<file path="src/rtl/vector_display_pkg.sv">
// Shared types for the vector display sample path: FSM states, DAC width,
// segment descriptor and the signed Bresenham error type.
package vector_display_pkg;

   localparam int unsigned DAC_W = 8;

   typedef enum logic [1:0] {
      IDLE,
      DRAW,
      JUMP
   } state_t;

   typedef logic signed [9:0] err_t;

   typedef struct packed {
      logic [DAC_W-1:0] x0;
      logic [DAC_W-1:0] y0;
      logic [DAC_W-1:0] x1;
      logic [DAC_W-1:0] y1;
      logic             blank;
   } segment_t;

   // Absolute distance between two codes, widened into the error domain.
   function automatic err_t axis_span(input logic [DAC_W-1:0] a,
                                      input logic [DAC_W-1:0] b);
      logic [DAC_W-1:0] d;
      d = (b >= a) ? (b - a) : (a - b);
      return err_t'({2'b00, d});
   endfunction

endpackage

</file>
<file path="src/rtl/vector_bresenham_core.sv">
// Integer Bresenham walker: load a segment, then step one point per advance
// strobe; at_end flags that the current point is the segment end.
module vector_bresenham_core
   import vector_display_pkg::*;
(
   input  logic             clk,
   input  logic             rst,
   input  logic             load,
   input  logic             advance,
   input  logic [DAC_W-1:0] x0,
   input  logic [DAC_W-1:0] y0,
   input  logic [DAC_W-1:0] x1,
   input  logic [DAC_W-1:0] y1,
   output logic [DAC_W-1:0] x,
   output logic [DAC_W-1:0] y,
   output logic             at_end
);

   logic [DAC_W-1:0] x_q, x_d, y_q, y_d;
   logic [DAC_W-1:0] x1_q, x1_d, y1_q, y1_d;
   err_t             err_q, err_d, dx_q, dx_d, dy_q, dy_d;
   logic             sx_neg_q, sx_neg_d, sy_neg_q, sy_neg_d;

   logic signed [10:0] e2, dx_w, dy_w;
   err_t               err_n;

   assign x      = x_q;
   assign y      = y_q;
   assign at_end = (x_q == x1_q) && (y_q == y1_q);

   always_comb begin
      x_d      = x_q;
      y_d      = y_q;
      x1_d     = x1_q;
      y1_d     = y1_q;
      err_d    = err_q;
      dx_d     = dx_q;
      dy_d     = dy_q;
      sx_neg_d = sx_neg_q;
      sy_neg_d = sy_neg_q;
      e2       = {err_q, 1'b0};
      dx_w     = {dx_q[9], dx_q};
      dy_w     = {dy_q[9], dy_q};
      err_n    = err_q;

      if (load) begin
         x_d      = x0;
         y_d      = y0;
         x1_d     = x1;
         y1_d     = y1;
         dx_d     = axis_span(x0, x1);
         dy_d     = -axis_span(y0, y1);
         err_d    = dx_d + dy_d;
         sx_neg_d = (x1 < x0);
         sy_neg_d = (y1 < y0);
      end else if (advance && !at_end) begin
         // Both axis decisions use the error value from before this step.
         if (e2 >= dy_w) begin
            err_n = err_n + dy_q;
            x_d   = sx_neg_q ? (x_q - DAC_W'(1)) : (x_q + DAC_W'(1));
         end
         if (e2 <= dx_w) begin
            err_n = err_n + dx_q;
            y_d   = sy_neg_q ? (y_q - DAC_W'(1)) : (y_q + DAC_W'(1));
         end
         err_d = err_n;
      end
   end

   always_ff @(posedge clk or posedge rst) begin
      if (rst) begin
         x_q      <= '0;
         y_q      <= '0;
         x1_q     <= '0;
         y1_q     <= '0;
         err_q    <= '0;
         dx_q     <= '0;
         dy_q     <= '0;
         sx_neg_q <= 1'b0;
         sy_neg_q <= 1'b0;
      end else begin
         x_q      <= x_d;
         y_q      <= y_d;
         x1_q     <= x1_d;
         y1_q     <= y1_d;
         err_q    <= err_d;
         dx_q     <= dx_d;
         dy_q     <= dy_d;
         sx_neg_q <= sx_neg_d;
         sy_neg_q <= sy_neg_d;
      end
   end

endmodule

</file>
<file path="src/rtl/vector_line_stepper.sv">
// Segment sequencer for the vector X/Y DAC path: drawn lines are walked point
// by point with a dwell per point, blanked moves jump and settle with beam off.
// Optional macro VECTOR_LINE_STEPPER_ENDPOINT_HOLD_EN extends the last drawn point.
module vector_line_stepper
   import vector_display_pkg::*;
#(
   parameter int unsigned DWELL         = 4,
   parameter int unsigned SETTLE        = 16,
   parameter int unsigned ENDPOINT_HOLD = 8
) (
   input  logic             clk,
   input  logic             rst,
   input  logic             seg_valid,
   output logic             seg_ready,
   input  logic [DAC_W-1:0] seg_x0,
   input  logic [DAC_W-1:0] seg_y0,
   input  logic [DAC_W-1:0] seg_x1,
   input  logic [DAC_W-1:0] seg_y1,
   input  logic             seg_blank,
   output logic [DAC_W-1:0] x_code,
   output logic [DAC_W-1:0] y_code,
   output logic             beam_on,
   output logic             busy,
   output logic             seg_done
);

`ifdef VECTOR_LINE_STEPPER_ENDPOINT_HOLD_EN
   localparam bit TAIL_EN = 1'b1;
`else
   localparam bit TAIL_EN = 1'b0;
`endif

   localparam int unsigned DRAW_MAX = DWELL + ENDPOINT_HOLD;
   localparam int unsigned HOLD_MAX = (DRAW_MAX > SETTLE) ? DRAW_MAX : SETTLE;
   localparam int unsigned CNT_W    = $clog2(HOLD_MAX + 1);

   state_t           state_q, state_d;
   logic [CNT_W-1:0] cnt_q, cnt_d;
   logic             tail_q, tail_d;
   logic             ready_q, ready_d;
   logic             busy_q, busy_d;
   logic             beam_q, beam_d;
   logic             done_q, done_d;

   segment_t         seg_in;
   logic             accept;
   logic             core_load, core_adv, core_at_end;
   logic [DAC_W-1:0] start_x, start_y;

   assign seg_in    = {seg_x0, seg_y0, seg_x1, seg_y1, seg_blank};
   assign accept    = seg_valid && ready_q;
   // A blanked move is a zero-length walk starting at its destination.
   assign start_x   = seg_in.blank ? seg_in.x1 : seg_in.x0;
   assign start_y   = seg_in.blank ? seg_in.y1 : seg_in.y0;

   assign seg_ready = ready_q;
   assign busy      = busy_q;
   assign beam_on   = beam_q;
   assign seg_done  = done_q;

   vector_bresenham_core u_core (
      .clk     (clk),
      .rst     (rst),
      .load    (core_load),
      .advance (core_adv),
      .x0      (start_x),
      .y0      (start_y),
      .x1      (seg_in.x1),
      .y1      (seg_in.y1),
      .x       (x_code),
      .y       (y_code),
      .at_end  (core_at_end)
   );

   always_comb begin
      state_d   = state_q;
      cnt_d     = cnt_q;
      tail_d    = tail_q;
      core_load = 1'b0;
      core_adv  = 1'b0;

      case (state_q)
         IDLE: begin
            if (accept) begin
               core_load = 1'b1;
               tail_d    = 1'b0;
               if (seg_in.blank) begin
                  state_d = JUMP;
                  cnt_d   = CNT_W'(SETTLE - 1);
               end else begin
                  state_d = DRAW;
                  cnt_d   = CNT_W'(DWELL - 1);
               end
            end
         end
         DRAW: begin
            if (cnt_q != '0) begin
               cnt_d = cnt_q - CNT_W'(1);
            end else if (core_at_end) begin
               if (TAIL_EN && !tail_q && (ENDPOINT_HOLD != 0)) begin
                  tail_d = 1'b1;
                  cnt_d  = CNT_W'(ENDPOINT_HOLD - 1);
               end else begin
                  state_d = IDLE;
               end
            end else begin
               core_adv = 1'b1;
               cnt_d    = CNT_W'(DWELL - 1);
            end
         end
         JUMP: begin
            if (cnt_q != '0) begin
               cnt_d = cnt_q - CNT_W'(1);
            end else begin
               state_d = IDLE;
            end
         end
         default: state_d = IDLE;
      endcase

      ready_d = (state_d == IDLE);
      busy_d  = (state_d != IDLE);
      beam_d  = (state_d == DRAW);
      done_d  = (state_q != IDLE) && (state_d == IDLE);
   end

   always_ff @(posedge clk or posedge rst) begin
      if (rst) begin
         state_q <= IDLE;
         cnt_q   <= '0;
         tail_q  <= 1'b0;
         ready_q <= 1'b0;
         busy_q  <= 1'b0;
         beam_q  <= 1'b0;
         done_q  <= 1'b0;
      end else begin
         state_q <= state_d;
         cnt_q   <= cnt_d;
         tail_q  <= tail_d;
         ready_q <= ready_d;
         busy_q  <= busy_d;
         beam_q  <= beam_d;
         done_q  <= done_d;
      end
   end

endmodule

</file>
<file path="config.mk">
export PLATFORM = asap7
export DESIGN_NAME = vector_line_stepper
export DESIGN_NICKNAME = d
export VERILOG_FILES = /design/src/rtl/vector_display_pkg.sv /design/src/rtl/vector_bresenham_core.sv /design/src/rtl/vector_line_stepper.sv
export SDC_FILE = /design/constraint.sdc
export NUM_CORES = 1
export LEC_CHECK = 0
export BUFFER_PORTS_ARGS = -buffer_cell BUFx2_ASAP7_75t_R
export CAP_MARGIN = 20
export CORE_MARGIN = 1.2
export CORE_UTILIZATION = 30
export CORNER = BC
export CTS_CLUSTER_DIAMETER = 40
export DETAILED_ROUTE_END_ITERATION = 7
export GPL_TIMING_DRIVEN = 1
export PLACE_DENSITY = 0.45
export SETUP_SLACK_MARGIN = 50.0
export SYNTH_ARGS = -nofsm -noshare
export SYNTH_HDL_FRONTEND = slang
export SYNTH_HIERARCHICAL = 1
export SYNTH_MINIMUM_KEEP_SIZE = 0
export SYNTH_SLANG_ARGS = --single-unit
</file>
<file path="constraint.sdc">
# times in ps, capacitances in fF
create_clock -name clk -period 545 [get_ports clk]
set_input_delay 27.25 -clock clk [delete_from_list [all_inputs] [get_ports clk]]
set_output_delay 27.25 -clock clk [all_outputs]
set_load 3 [all_outputs]
</file>
Yosys cells after proc, flatten, opt, wreduce, memory -nomap -nowiden:

Cells that the tools add are included.

* output and inout port bits: 20
* bits in registers: 73
* word-level logic and storage cells: 94
* input port bits: 36

* muxes and demuxes: 35
* order comparisons: 6
* reduce and logical (&&, ||, !) cells: 17
* $add $sub $neg: 13
* eq/ne operators: 8

Operator list (number)
* 8-bit 2-to-1 mux: 12
* 10-bit 2-to-1 mux: 6
* 8-bit subtractor: 4
* 5-bit 2-to-1 mux: 4
* 8-bit by 1-bit adder with 8-bit output (second input constant): 2
* 8-bit == test: 2
* 8-bit >= comparator: 2
* 8-bit < comparator: 2
* 8-bit by 1-bit subtractor with 8-bit output (second input constant): 2
* 5-bit one-hot mux with 3 select lines: 1
* 11-bit by 10-bit >= comparator with 1-bit output: 1
* 11-bit by 9-bit <= comparator with 1-bit output: 1
* 10-bit adder: 1
* 10-bit by 9-bit adder with 10-bit output: 1
* 9-bit by 10-bit adder with 10-bit output: 1
* 2-bit 2-to-1 mux: 5
* 8-bit negation with 10-bit output: 1
* 2-bit nonzero test: 5
* 2-bit one-hot mux with 3 select lines: 1
* 1-bit 2-to-1 mux: 5
* 5-bit nonzero test: 1
* 5-bit by 1-bit subtractor with 5-bit output (second input constant): 1
* 2-bit by 1-bit == test with 1-bit output (second input constant): 2
* 1-bit logical AND: 4
* other kinds (9): 12

Depth between registers and ports, before layout:

Gate-level depths: netlist of run 1.

* depth after elaboration: 12
* gate-level depth with buffers: 22
* gate-level depth less buffers: 18

Cells and area by module:

Netlist of run 1, hierarchy kept.

By module, submodules not included
* vector_bresenham_core: area an instance 106.959 um^2, cells each 839, seq. area each 23.124 um^2, times used 1
* vector_line_stepper: area an instance 12.728 um^2, cells each 100, seq. area each 3.791 um^2, times used 1

Worst setup path after synthesis of run 1:

Ideal clock, no wire load.

* path type: register to register
* start point: reg u_core.err_q[4]
* end point: reg u_core.err_q[7]
* setup time: 5.2 ps
* arrival: 486.9 ps
* required time: 539.8 ps
* path buffers: 4
* period minus slack after synthesis: 492.1 ps
* setup slack: 52.9 ps
* cell stages (with the launch flop): 23
* cells stage by stage: DFFASRHQNx1 -> BUFx6f -> XNOR2x1 -> OA211x2 -> OR3x1 -> OA21x2 -> BUFx6f -> AOI21x1 -> BUFx6f -> NOR2x1 -> XNOR2x2 -> NAND2x1 -> FAx1 -> FAx1 -> AO21x1 -> AO22x2 -> BUFx4f -> NAND3x1 -> AND5x1 -> OA21x2 -> XNOR2x2 -> OA211x2 -> AO21x2

* longest elaborated chain between the ends: 8
* elaborated cells between the ends (all ways): 10
* those cells by class: add/sub (2); order compare (2); mux (6)

Ends and longest elaborated chain
* start: declaration: RTL line vector_bresenham_core.sv:21 `err_t err_q, err_d, dx_q, dx_d, dy_q, dy_d;`
* start signal: assignment: RTL line vector_bresenham_core.sv:86 `err_q <= err_d;`
* 10-bit adder / 11-bit by 10-bit >= comparator with 1-bit output (equally long branches): RTL line vector_bresenham_core.sv:59, vector_bresenham_core.sv:58
* 10-bit 2-to-1 mux: RTL line vector_bresenham_core.sv:58 `if (e2 >= dy_w) begin`
* 10-bit 2-to-1 mux: RTL line vector_bresenham_core.sv:56 `end else if (advance && !at_end) begin`
* 10-bit 2-to-1 mux: RTL line vector_bresenham_core.sv:46 `if (load) begin`
* 10-bit by 9-bit adder with 10-bit output: RTL line vector_bresenham_core.sv:63 `err_n = err_n + dx_q;`
* 10-bit 2-to-1 mux (*): RTL line vector_bresenham_core.sv:62 `if (e2 <= dx_w) begin`
* 10-bit 2-to-1 mux (*)
* 10-bit 2-to-1 mux (*): RTL line vector_bresenham_core.sv:46

Mark *: on every way between the ends. The rest lies on a longest branch, timed or not. The select of a mux whose other input is x is not followed.
A chain may end at the register's enable or synchronous reset.

Worst setup path after layout of run 1:

* start point: reg u_core.dy_q[5]
* end point: reg u_core.err_q[7]

* longest elaborated chain between the ends: 8
* elaborated cells between the ends (all ways): 9
* those cells by class: add/sub (2); order compare (1); mux (6)

Ends and longest elaborated chain
* start: declaration: RTL line vector_bresenham_core.sv:21
* start signal: assignment: RTL line vector_bresenham_core.sv:88 `dy_q <= dy_d;`
* 10-bit adder / 11-bit by 10-bit >= comparator with 1-bit output (equally long branches): RTL line vector_bresenham_core.sv:59, vector_bresenham_core.sv:58
* 10-bit 2-to-1 mux (*): RTL line vector_bresenham_core.sv:58
* 10-bit 2-to-1 mux (*): RTL line vector_bresenham_core.sv:56
* 10-bit 2-to-1 mux (*): RTL line vector_bresenham_core.sv:46
* 10-bit by 9-bit adder with 10-bit output: RTL line vector_bresenham_core.sv:63
* 10-bit 2-to-1 mux (*): RTL line vector_bresenham_core.sv:62
* 10-bit 2-to-1 mux (*)
* 10-bit 2-to-1 mux (*): RTL line vector_bresenham_core.sv:46

Marked as above.

==> qor.yml, run 1 <==
global_routing:
  grtUsagem4_pct: 1.17
  grt_start_max_net_pins: 63
  grt_most_used_layer: "M2"
  m3_usage_pct: 14.7
  grt_pass1_vias: 7986
  grtUsageTotal_pct: 7.19
  overflow: 0
  grt_pass1_wl_mm: 4.55
  grtUsagem2_pct: 17.4
power_and_ir_drop:
  p_leak_nw: 78.5
  p_per_area_mw_per_mm2: 18800
  vdd_drop_max_uv: 4170
  power_mw: 2.49
timing:
  layout_setup_ws_ps: 67.3
  worst_pin_slew_ps: 225
  final_max_slew_viol_count: 0
  slew_headroom_pct: 29.6
  hold_violations: 0
  skew_ps: 3.88
  fin_tns_setup_ps: 0
  max_freq_mhz: 2090
  setup_viol: 0
  fin_crit_sh_pct: 87.6
  rsz0062_at_grt: "false"
  finalCriticalPeriod_ps: 478
critical_path:
  worst-setup-path-type: "reg -> reg"
  r2r-start: "u_core/dy_q[5]$_DFFE_PP0P_"
  cp_max_fo: 8
  cp_slowest_stage_delay_ps: 57
  cp.arrival_ps: 525
  cpMaxStageDelayCell: "DFFASRHQNx1"
  cp_cell_sequence: "XNOR2x1 -> OA211x2 -> OR3x1 -> OA21x2 -> AOI21x1 -> NOR2x1 -> XNOR2x2 -> NAND2x1 -> FAx1 -> FAx1 -> AO21x1 -> AO22x2 -> NAND3x1 -> AND5x1 -> OA21x2 -> XNOR2x2 -> OA211x2 -> AO21x2"
  crit_path_start: "u_core/dy_q[5]$_DFFE_PP0P_"
  cp_num_cells: 18
  worstRegToRegCells: 18
  crit_buf_inv: 0
  cp_top_family: "compound AO/OA/AOI/OAI gates"
  setup.worst_path.start_class: "register"
  cp.required_ps: 592
  critPathCaptureType: "register"
floorplan:
  die_w_um: 22.4
  die_h_um: 22.4
  start_util_pct: 30.5
  rows: 73
  die-area_um2: 501
  coreArea_um2: 393
  ioPinCount: 56
finish:
  drive_above_1_share_pct: 41.8
  syn2layout_area_growth_pct: 10.4
  nets: 1117
  antenna_cells: 0
synth:
  synth_seq_cells: 71
  synth_cells: 939
  avgSynthCellArea_um2: 0.127
  synthArstFlopShare_pct: 100
  synth_flop_cell: "DFFASRHQNx1"
  ys_seq_area_share_pct: 22.5
  syn_area_um2: 120
  ys_types: 51
  yosys_warnings: 33
cts:
  cts_tree: "built"
  clk_transition_reported_paths_ps: 19
  cts_max_level: 3
  numCtsBuffers: 9
  cts_sinks: 71
  cts_buffer_depth: 2
  cts_root_buf: "BUFx4"
  clkLatencyLatePin_ps: 51
placement:
  dpl.hpwl_mm: 2.38
  place_congestion: 0.563
  portBuffers: 55
  place_ws_ps: 48.1
route:
  viasPerCell: 7.51
  avgRoutedWirePerCell_um: 2.49
  dr.first_iter.drc_count: 323
  drc_errors: 0
  ant_nets: 0
  first_pass_iters: 4
  vias: 9172
  totalWireLength_mm: 3.05
hold_path:
  hold_depth: 2
  worstHoldStart: "seg_y1[2]"
  hold_path.class: "in -> reg"
run_status:
  status: "completed"
flow_run:
  drv_cap: 0
[final timing paths]
check                      slack [ps]                     endpoint
setup / recovery                   67  u_core/err_q[7]$_DFFE_PP0P_
hold / removal                      4   u_core/y1_q[2]$_DFFE_PP0P_
min in group asynchronous          11  u_core/err_q[6]$_DFFE_PP0P_
setup reg to reg                   67  u_core/err_q[7]$_DFFE_PP0P_
hold reg to reg                    45         cnt_q[4]$_DFFE_PP0P_
max in group asynchronous         449      u_core/x[5]$_DFFE_PP0P_
[power by group]
| group | internal [mW] | switching (mW) |
|---|---|---|
| clock network | 0.0589 | 0.0798 |
| logic | 0.998 | 0.877 |
| registers | 0.332 | 0.140 |
| total | 1.39 | 1.10 |
[repair_timing]
item                                   CTS  global route
setup endpoints to repair                1             5
endpoints found under the hold margin   37             0
hold buffers                            16             0
pin swaps                                0             2
setup buffers                            6            15
gates cloned                             0             0
gates resized for setup                  0             1
[area by class of cell]
type | instances | area (um^2)
Multi-Input combinational cell | 713 | 83.6
Tie cell | 71 | 3.11
Clock buffer | 11 | 1.22
Timing Repair Buffer | 103 | 8.03
Tap cell | 146 | 4.26
Fill cell | 2021 | 261
Clock inverter | 5 | 0.379
Sequential cell | 71 | 26.9
Inverter | 101 | 4.61
[synth_stat cells (all sizes together), types with 27 or more instances]
| cell type | count | area (um^2) |
|---|---|---|
| AND3 | 28 | 2.45 |
| MAJ | 27 | 3.54 |
| INV | 101 | 4.56 |
| XNOR2 | 57 | 9.19 |
| BUF | 52 | 4.52 |
| XOR2 | 39 | 6.28 |
| NAND2 | 72 | 6.30 |
| AND2 | 58 | 5.13 |
| OA21 | 58 | 5.92 |
| OR3 | 33 | 2.89 |
| NOR2 | 28 | 2.57 |
| AO21 | 77 | 6.77 |
| DFFASRHQN | 71 | 26.9 |
| OA211 | 35 | 4.08 |
[layout by cell type, fill, tap and decap left out, drive strengths merged, types with 18 or more instances in the layout]
cell       instances
AOI21             18
TIEHI             71
XNOR2             57
AO21              77
NOR2              28
OR4               19
OR3               33
AND3              28
OA211             35
DFFASRHQN         71
AND2              58
OA21              58
INV              106
OR2               18
BUF              114
NAND2             72
XOR2              39
MAJ               27
[layer usage]
layer	up-vias	wire length (um)
M1	3454	-
M2	5306	1320
M3	358	1530
M4	54	141
M5	0	55
M6	0	0
M7	-	0
[cells by family after synthesis]
group           count (synthesis)  synth area share (%)
other cells                     2                0.0731
fa+ha+maj                      38                  4.84
buf+inv                       153                  7.59
flops                          71                  22.5
compound gates                284                  28.7
xor+xnor                       96                  12.9
simple gates                  295                  23.4
[stage by stage]
stage | area [um^2] | util [%] | hold WS, ps | cells
global placement | 127 | 32.5 | 41.4 | 1168
detailed placement | 127 | 32.5 | 41.4 | 1168
floorplan | 123 | - | 25.3 | 1008
global route | 132 | 33.6 | 0.0767 | 1221
finish | 132 | 33.6 | 3.54 | 1221
CTS | 131 | 33.3 | 0.426 | 1206
[state kept, by name (all words and copies together), names as in the netlist, 2 cells and up]
name          count
u_core/err_q     10
u_core/dy_q       9
u_core/dx_q       8
u_core/x1_q       8
u_core/x          8
u_core/y1_q       8
u_core/y          8
cnt_q             5
state_q           2
(Power assumes the default switching activity.)
==> run 2, diff against run 1 <==
CORE_ASPECT_RATIO = 1.1   (was unset)
CORE_UTILIZATION = 51   (was 30)
GPL_ROUTABILITY_DRIVEN = 0   (was unset)
PLACE_DENSITY = 0.69   (was 0.45)
==> qor.yml, run 2 (synthesis gave the netlist of run 1 again) <==
critical_path:
  cpMaxStageDelayCell: "DFFASRHQNx1"  # unchanged
  cp_max_fo: 16  # was 8
  cp.arrival_ps: 526  # was 525 ps
  r2r_setup_slack_ps: 64  # was 67 ps
  critPathCaptureType: "register"  # unchanged
  setup.worst_path.start_class: "register"  # unchanged
  cp_cell_sequence: "INVx1 -> AND3x1 -> OA21x2 -> MAJx2 -> AOI21x1 -> BUFx4f -> AO21x1 -> FAx1 -> FAx1 -> AO21x1 -> AO22x2 -> NAND3x1 -> AND5x1 -> OA21x2 -> XNOR2x2 -> OA211x2 -> AO21x2"  # was XNOR2x1 -> OA211x2 -> OR3x1 -> OA21x2 -> AOI21x1 -> NOR2x1 -> XNOR2x2 -> NAND2x1 -> FAx1 -> FAx1 -> AO21x1 -> AO22x2 -> NAND3x1 -> AND5x1 -> OA21x2 -> XNOR2x2 -> OA211x2 -> AO21x2
  worst-setup-path-type: "reg -> reg"  # unchanged
  cp_top_family: "compound AO/OA/AOI/OAI gates"  # unchanged
  crit_buf_inv: 2  # was 0
  cp.required_ps: 591  # was 592 ps
  cp_slowest_stage_delay_ps: 58  # was 57 ps
global_routing:
  grt_pass1_vias: 7964  # was 7986
  grtUsageTotal_pct: 9.84  # was 7.19%
  grt_start_max_net_pins: 64  # was 63
  overflow: 0  # unchanged
  grt_pass1_wl_mm: 4.01  # was 4.55 mm
timing:
  fin_tns_setup_ps: 0  # unchanged
  skew_ps: 3.79  # was 3.88 ps
  worst_pin_slew_ps: 229  # was 225 ps
  rsz0062_at_grt: "false"  # unchanged
  finalCriticalPeriod_ps: 481  # was 478 ps
  layout_setup_ws_ps: 64.3  # was 67.3 ps
  setup_viol: 0  # unchanged
  hold_violations: 0  # unchanged
  fin_crit_sh_pct: 88.2  # was 87.6%
  final_max_slew_viol_count: 0  # unchanged
  max_freq_mhz: 2080  # was 2090 MHz
  slew_headroom_pct: 28.5  # was 29.6%
route:
  wl_m3_mm: 1.36  # was 1.53 mm
  viasPerCell: 7.69  # was 7.51
  vias: 9074  # was 9172
  totalWireLength_mm: 2.58  # was 3.05 mm
  first_pass_iters: 4  # unchanged
  drc_errors: 0  # unchanged
  wl_m4_um: 192  # was 141 um
  avgRoutedWirePerCell_um: 2.19  # was 2.49 um
  ant_nets: 0  # unchanged
  dr.first_iter.drc_count: 200  # was 323
  wl_m2_um: 989  # was 1.32 mm
placement:
  postPlaceCellArea_um2: 126  # was 127 um^2
  portBuffers: 55  # unchanged
  dpl.hpwl_mm: 2.01  # was 2.38 mm
  place_ws_ps: 45.2  # was 48.1 ps
floorplan:
  rows: 58  # was 73
  coreArea_um2: 227  # was 393 um^2
  die_w_um: 17.0  # was 22.4 um
  die_h_um: 18.5  # was 22.4 um
  start_util_pct: 52.6  # was 30.5%
  die-area_um2: 314  # was 501 um^2
  ioPinCount: 56  # unchanged
finish:
  mostFrequentLayoutCells: "INVx1, AO21x1, NAND2x1"  # was INVx1, AO21x1, NAND2x1, BUFx2
  final_common_cell: "INVx1"  # unchanged
  reg_top3: "u_core/err_q x10, u_core/dy_q x9"  # unchanged
  largest_register_ffs: 10  # unchanged
  postLayoutCoreUtil_pct: 57.5  # was 33.6%
  syn2layout_area_growth_pct: 9.21  # was 10.4%
  drive_above_1_share_pct: 41.2  # was 41.8%
  top_register: "u_core/err_q"  # unchanged
  nets: 1106  # was 1117
  antenna_cells: 0  # unchanged
  stdcell_area_um2: 131  # was 132 um^2
cts:
  cts_max_level: 3  # unchanged
  cts_tree: "built"  # unchanged
  clk_transition_reported_paths_ps: 21  # was 19 ps
  cts_root_buf: "BUFx4"  # unchanged
  numCtsBuffers: 9  # unchanged
  cts_buffer_depth: 2  # unchanged
  clkLatencyLatePin_ps: 49  # was 51 ps
  cts_sinks: 71  # unchanged
run_status:
  status: "completed"  # unchanged
power_and_ir_drop:
  p_clk_share_pct: 6.1  # was 5.6%
  vdd_drop_max_uv: 7680  # was 4170 uV
  p_switching_mw: 1.08  # was 1.10 mW
  p_comb_share_pct: 74.6  # was 75.4%
  switching_share_pct: 43.6  # was 44.1%
  intPower_mw: 1.39  # about the same
  p_per_area_mw_per_mm2: 18900  # was 18800 mW/mm^2
  seq_power_share_pct: 19.3  # was 19.0%
  p_leak_nw: 77.9  # was 78.5 nW
hold_path:
  hold_path.class: "in -> reg"  # unchanged
flow_run:
  drv_cap: 0  # unchanged
## run 2: changes by cell type in the layout (fill, tap and decap cells not counted), sizes merged
| cell | delta |
|---|---|
| BUF | -11 |
| CKINVDC | +1 |
| INV | -1 |
## run 2: through the flow
stage | cells | hold WS (ps) | total power, mW
after global routing | 1180 | 0.0573 | 2.56
after floorplan | 1008 | 25.3 | 2.14
after CTS | 1166 | 0.309 | 2.43
final | 1180 | 1.83 | 2.47
after global placement | 1134 | 43.3 | 2.26
after detailed placement | 1134 | 43.5 | 2.27
## run 2: repair_timing
action                                  CTS  global route
endpoints found under the setup margin    1             3
hold endpoints to repair                 20             2
resized for setup                         0             2
pin swaps                                 2             2
hold buffers                             11             2
setup buffers                             5            12
## run 2: cell type report
| class | instances | area, um^2 |
|---|---|---|
| Clock buffer | 11 | 1.33 |
| Clock inverter | 5 | 0.671 |
| Inverter | 101 | 4.61 |
| Tap cell | 116 | 3.38 |
| Multi-Input combinational cell | 713 | 83.6 |
| Fill cell | 1282 | 96.8 |
| Tie cell | 71 | 3.11 |
| Timing Repair Buffer | 92 | 7.09 |
| Sequential cell | 71 | 26.9 |
## run 2: worst paths after layout
path,startpoint,to,cells past startpoint
worst max-delay path,u_core/err_q[8]$_DFFE_PP0P_,u_core/err_q[7]$_DFFE_PP0P_,17
worst min-delay path,seg_y1[3],u_core/y1_q[3]$_DFFE_PP0P_,2
worst max register to register,u_core/err_q[8]$_DFFE_PP0P_,u_core/err_q[7]$_DFFE_PP0P_,17
worst min register to register,cnt_q[4]$_DFFE_PP0P_,cnt_q[4]$_DFFE_PP0P_,1
max in group asynchronous,rst,u_core/x1_q[6]$_DFFE_PP0P_,3
min in group asynchronous,rst,busy$_DFF_PP0_,3
## run 2: metal layers
layer / global-route usage [%] / vias up / part of all wire [%]
M6: 0 / 0 / 0.16
M1: - / 3433 / -
M3: 21.1 / 466 / 53
M5: 1.66 / 3 / 1.4
M7: 0 / - / 0
M4: 1.80 / 40 / 7.4
M2: 23.0 / 5132 / 38
## run 2: power by group through the flow
stage | Sequential (mW) | Combinational [mW] | Clock, mW
finish | 0.477 | 1.84 | 0.150
CTS | 0.482 | 1.80 | 0.151
detailed placement | 0.495 | 1.77 | 0
floorplan | 0.418 | 1.72 | 0
global route | 0.486 | 1.91 | 0.156
global placement | 0.494 | 1.77 | 0
==> run 3, diff against run 2 <==
CORE_ASPECT_RATIO = 1.25   (was 1.1)
CORE_UTILIZATION = 45   (was 51)
PLACE_DENSITY = 0.62   (was 0.69)
==> qor.yml, run 3 (synthesis gave the netlist of run 1 again) <==
run_status:
  status: "completed"  # unchanged
placement:
  portBuffers: 55  # unchanged
  dpl.hpwl_mm: 2.15  # was 2.01 mm
  dp.cells: 1151  # was 1134
  place_ws_ps: 41.5  # was 45.2 ps
route:
  drc_errors: 0  # unchanged
  wl_m2_mm: 1.03  # was 989 um
  dr.first_iter.drc_count: 217  # was 200
  avgRoutedWirePerCell_um: 2.27  # was 2.19 um
  wl_m4_um: 149  # was 192 um
  vias: 8943  # was 9074
  first_pass_iters: 4  # unchanged
  ant_nets: 0  # unchanged
  totalWireLength_mm: 2.71  # was 2.58 mm
  viasPerCell: 7.49  # was 7.69
  wl_m3_mm: 1.45  # was 1.36 mm
timing:
  fin_crit_sh_pct: 88.6  # was 88.2%
  max_freq_mhz: 2070  # was 2080 MHz
  slew_headroom_pct: 23.5  # was 28.5%
  rsz0062_at_grt: "false"  # unchanged
  finalCriticalPeriod_ps: 483  # was 481 ps
  final_max_slew_viol_count: 0  # unchanged
  fin_tns_setup_ps: 0  # unchanged
  setup_viol: 0  # unchanged
  worst_pin_slew_ps: 245  # was 229 ps
  hold_violations: 0  # unchanged
  layout_setup_ws_ps: 62.0  # was 64.3 ps
  skew_ps: 3.41  # was 3.79 ps
finish:
  mostFrequentLayoutCells: "INVx1, AO21x1, NAND2x1"  # unchanged
  finalNonFillerCells: 1194  # was 1180
  largest_register_ffs: 10  # unchanged
  top_register: "u_core/err_q"  # unchanged
  drive_above_1_share_pct: 41.0  # was 41.2%
  syn2layout_area_growth_pct: 9.62  # was 9.21%
  reg_top3: "u_core/err_q x10, u_core/dy_q x9"  # unchanged
  final_common_cell: "INVx1"  # unchanged
  nets: 1105  # was 1106
  postLayoutCoreUtil_pct: 50.7  # was 57.5%
  antenna_cells: 0  # unchanged
critical_path:
  r2r-start: "u_core/err_q[7]$_DFFE_PP0P_"  # was u_core/err_q[8]$_DFFE_PP0P_
  critPathCaptureType: "register"  # unchanged
  crit_path_start: "u_core/err_q[7]$_DFFE_PP0P_"  # was u_core/err_q[8]$_DFFE_PP0P_
  cp_max_fo: 7  # was 16
  cp.arrival_ps: 530  # was 526 ps
  cp.required_ps: 592  # was 591 ps
  worst-setup-path-type: "reg -> reg"  # unchanged
  setup.worst_path.start_class: "register"  # unchanged
floorplan:
  die-area_um2: 350  # was 314 um^2
  die_h_um: 20.6  # was 18.5 um
  rows: 66  # was 58
  die_w_um: 17.0  # about the same
  start_util_pct: 46.2  # was 52.6%
  coreArea_um2: 259  # was 227 um^2
  ioPinCount: 56  # unchanged
cts:
  cts_sinks: 71  # unchanged
  cts_resized: 0  # unchanged
  clk_transition_reported_paths_ps: 18  # was 21 ps
  cts_root_buf: "BUFx4"  # unchanged
  cts_tree: "built"  # unchanged
  clkLatencyLatePin_ps: 48  # was 49 ps
  cts_max_level: 3  # unchanged
  numCtsBuffers: 9  # unchanged
  cts_buffer_depth: 2  # unchanged
power_and_ir_drop:
  p_per_area_mw_per_mm2: 18900  # about the same
  vdd_drop_max_uv: 5690  # was 7680 uV
  p_leak_nw: 78.2  # was 77.9 nW
global_routing:
  grtUsageTotal_pct: 9.29  # was 9.84%
  m3_usage_pct: 20.0  # was 21.1%
  grt_most_used_layer: "M2"  # unchanged
  overflow: 0  # unchanged
  grt_pass1_wl_mm: 4.19  # was 4.01 mm
  grtUsagem2_pct: 20.9  # was 23.0%
  grt_pass1_vias: 7997  # was 7964
  grtUsagem4_pct: 1.19  # was 1.80%
  grt_start_max_net_pins: 64  # unchanged
hold_path:
  hold_path.class: "in -> async"  # was in -> reg
flow_run:
  drv_cap: 0  # unchanged
run 3: changes by cell type in the layout (fill, tap and decap cells not counted), sizes merged:
cell / delta
INV: -3
BUF: +2
CKINVDC: -1
run 3: final cells by class:
type	count	area, um^2
flip-flops and latches	71	26.9
tie cells	71	3.11
inverters	101	4.59
clock buffers	14	1.97
fillers	1442	128
clock inverters	1	0.0729
multi-input cells	713	83.6
well taps	132	3.85
repair buffers	91	7.09
run 3: metal layers:
metal	share of wire, %	vias to the layer above
M7	0	-
M6	0	0
M5	3.0	0
M1	-	3429
M4	5.5	61
M2	38	5074
M3	53	379
run 3: worst paths after layout:
kind / end / slack (ps) / depth (start not counted)
max: u_core/err_q[7]$_DFFE_PP0P_ / 62 / 18
min: busy$_DFF_PP0_ / 4 / 3
max reg2reg: u_core/err_q[7]$_DFFE_PP0P_ / 62 / 18
min reg2reg: cnt_q[4]$_DFFE_PP0P_ / 45 / 1
max in group asynchronous: u_core/dx_q[5]$_DFFE_PP0P_ / 458 / 3
min in group clk: u_core/y1_q[5]$_DFFE_PP0P_ / 4 / 2
run 3: worst max-delay path: stages (launching register included):
cell         delay, ps
DFFASRHQNx1         65
INVx2               18
AND3x1              27
OA21x2              23
MAJx2               28
AOI21x1             18
NOR2x1              13
XNOR2x2             28
NAND2x1             12
FAx1                27
FAx1                39
AO31x2              23
AO22x2              25
AND3x1              23
OA31x2              22
OA21x2              15
XNOR2x2             26
OA211x2             22
AO21x2              19
run 3: timing repair:
action                     4_1_cts  5_1_grt
pin swaps                        2        1
cloned                           0        0
hold endpoints to repair        20        2
setup buffers                    2       13
hold buffers                    11        2
setup endpoints to repair        1        1
run 3: power breakdown:
| part | internal (mW) | switching, mW | leakage [nW] | total (mW) |
|---|---|---|---|---|
| Clock | 0.0935 | 0.0728 | 1.72 | 0.166 |
| Sequential | 0.333 | 0.146 | 8.42 | 0.479 |
| Combinational | 0.987 | 0.852 | 68.1 | 1.84 |
run 3: stage by stage:
stage | power, mW | hold WS [ps] | instance area, um^2
floorplan | 2.14 | 25.3 | 123
global placement | 2.27 | 43.1 | 127
detailed placement | 2.28 | 43.6 | 127
CTS | 2.46 | 0.0290 | 130
global route | 2.57 | 1.27 | 131
finish | 2.48 | 3.60 | 131
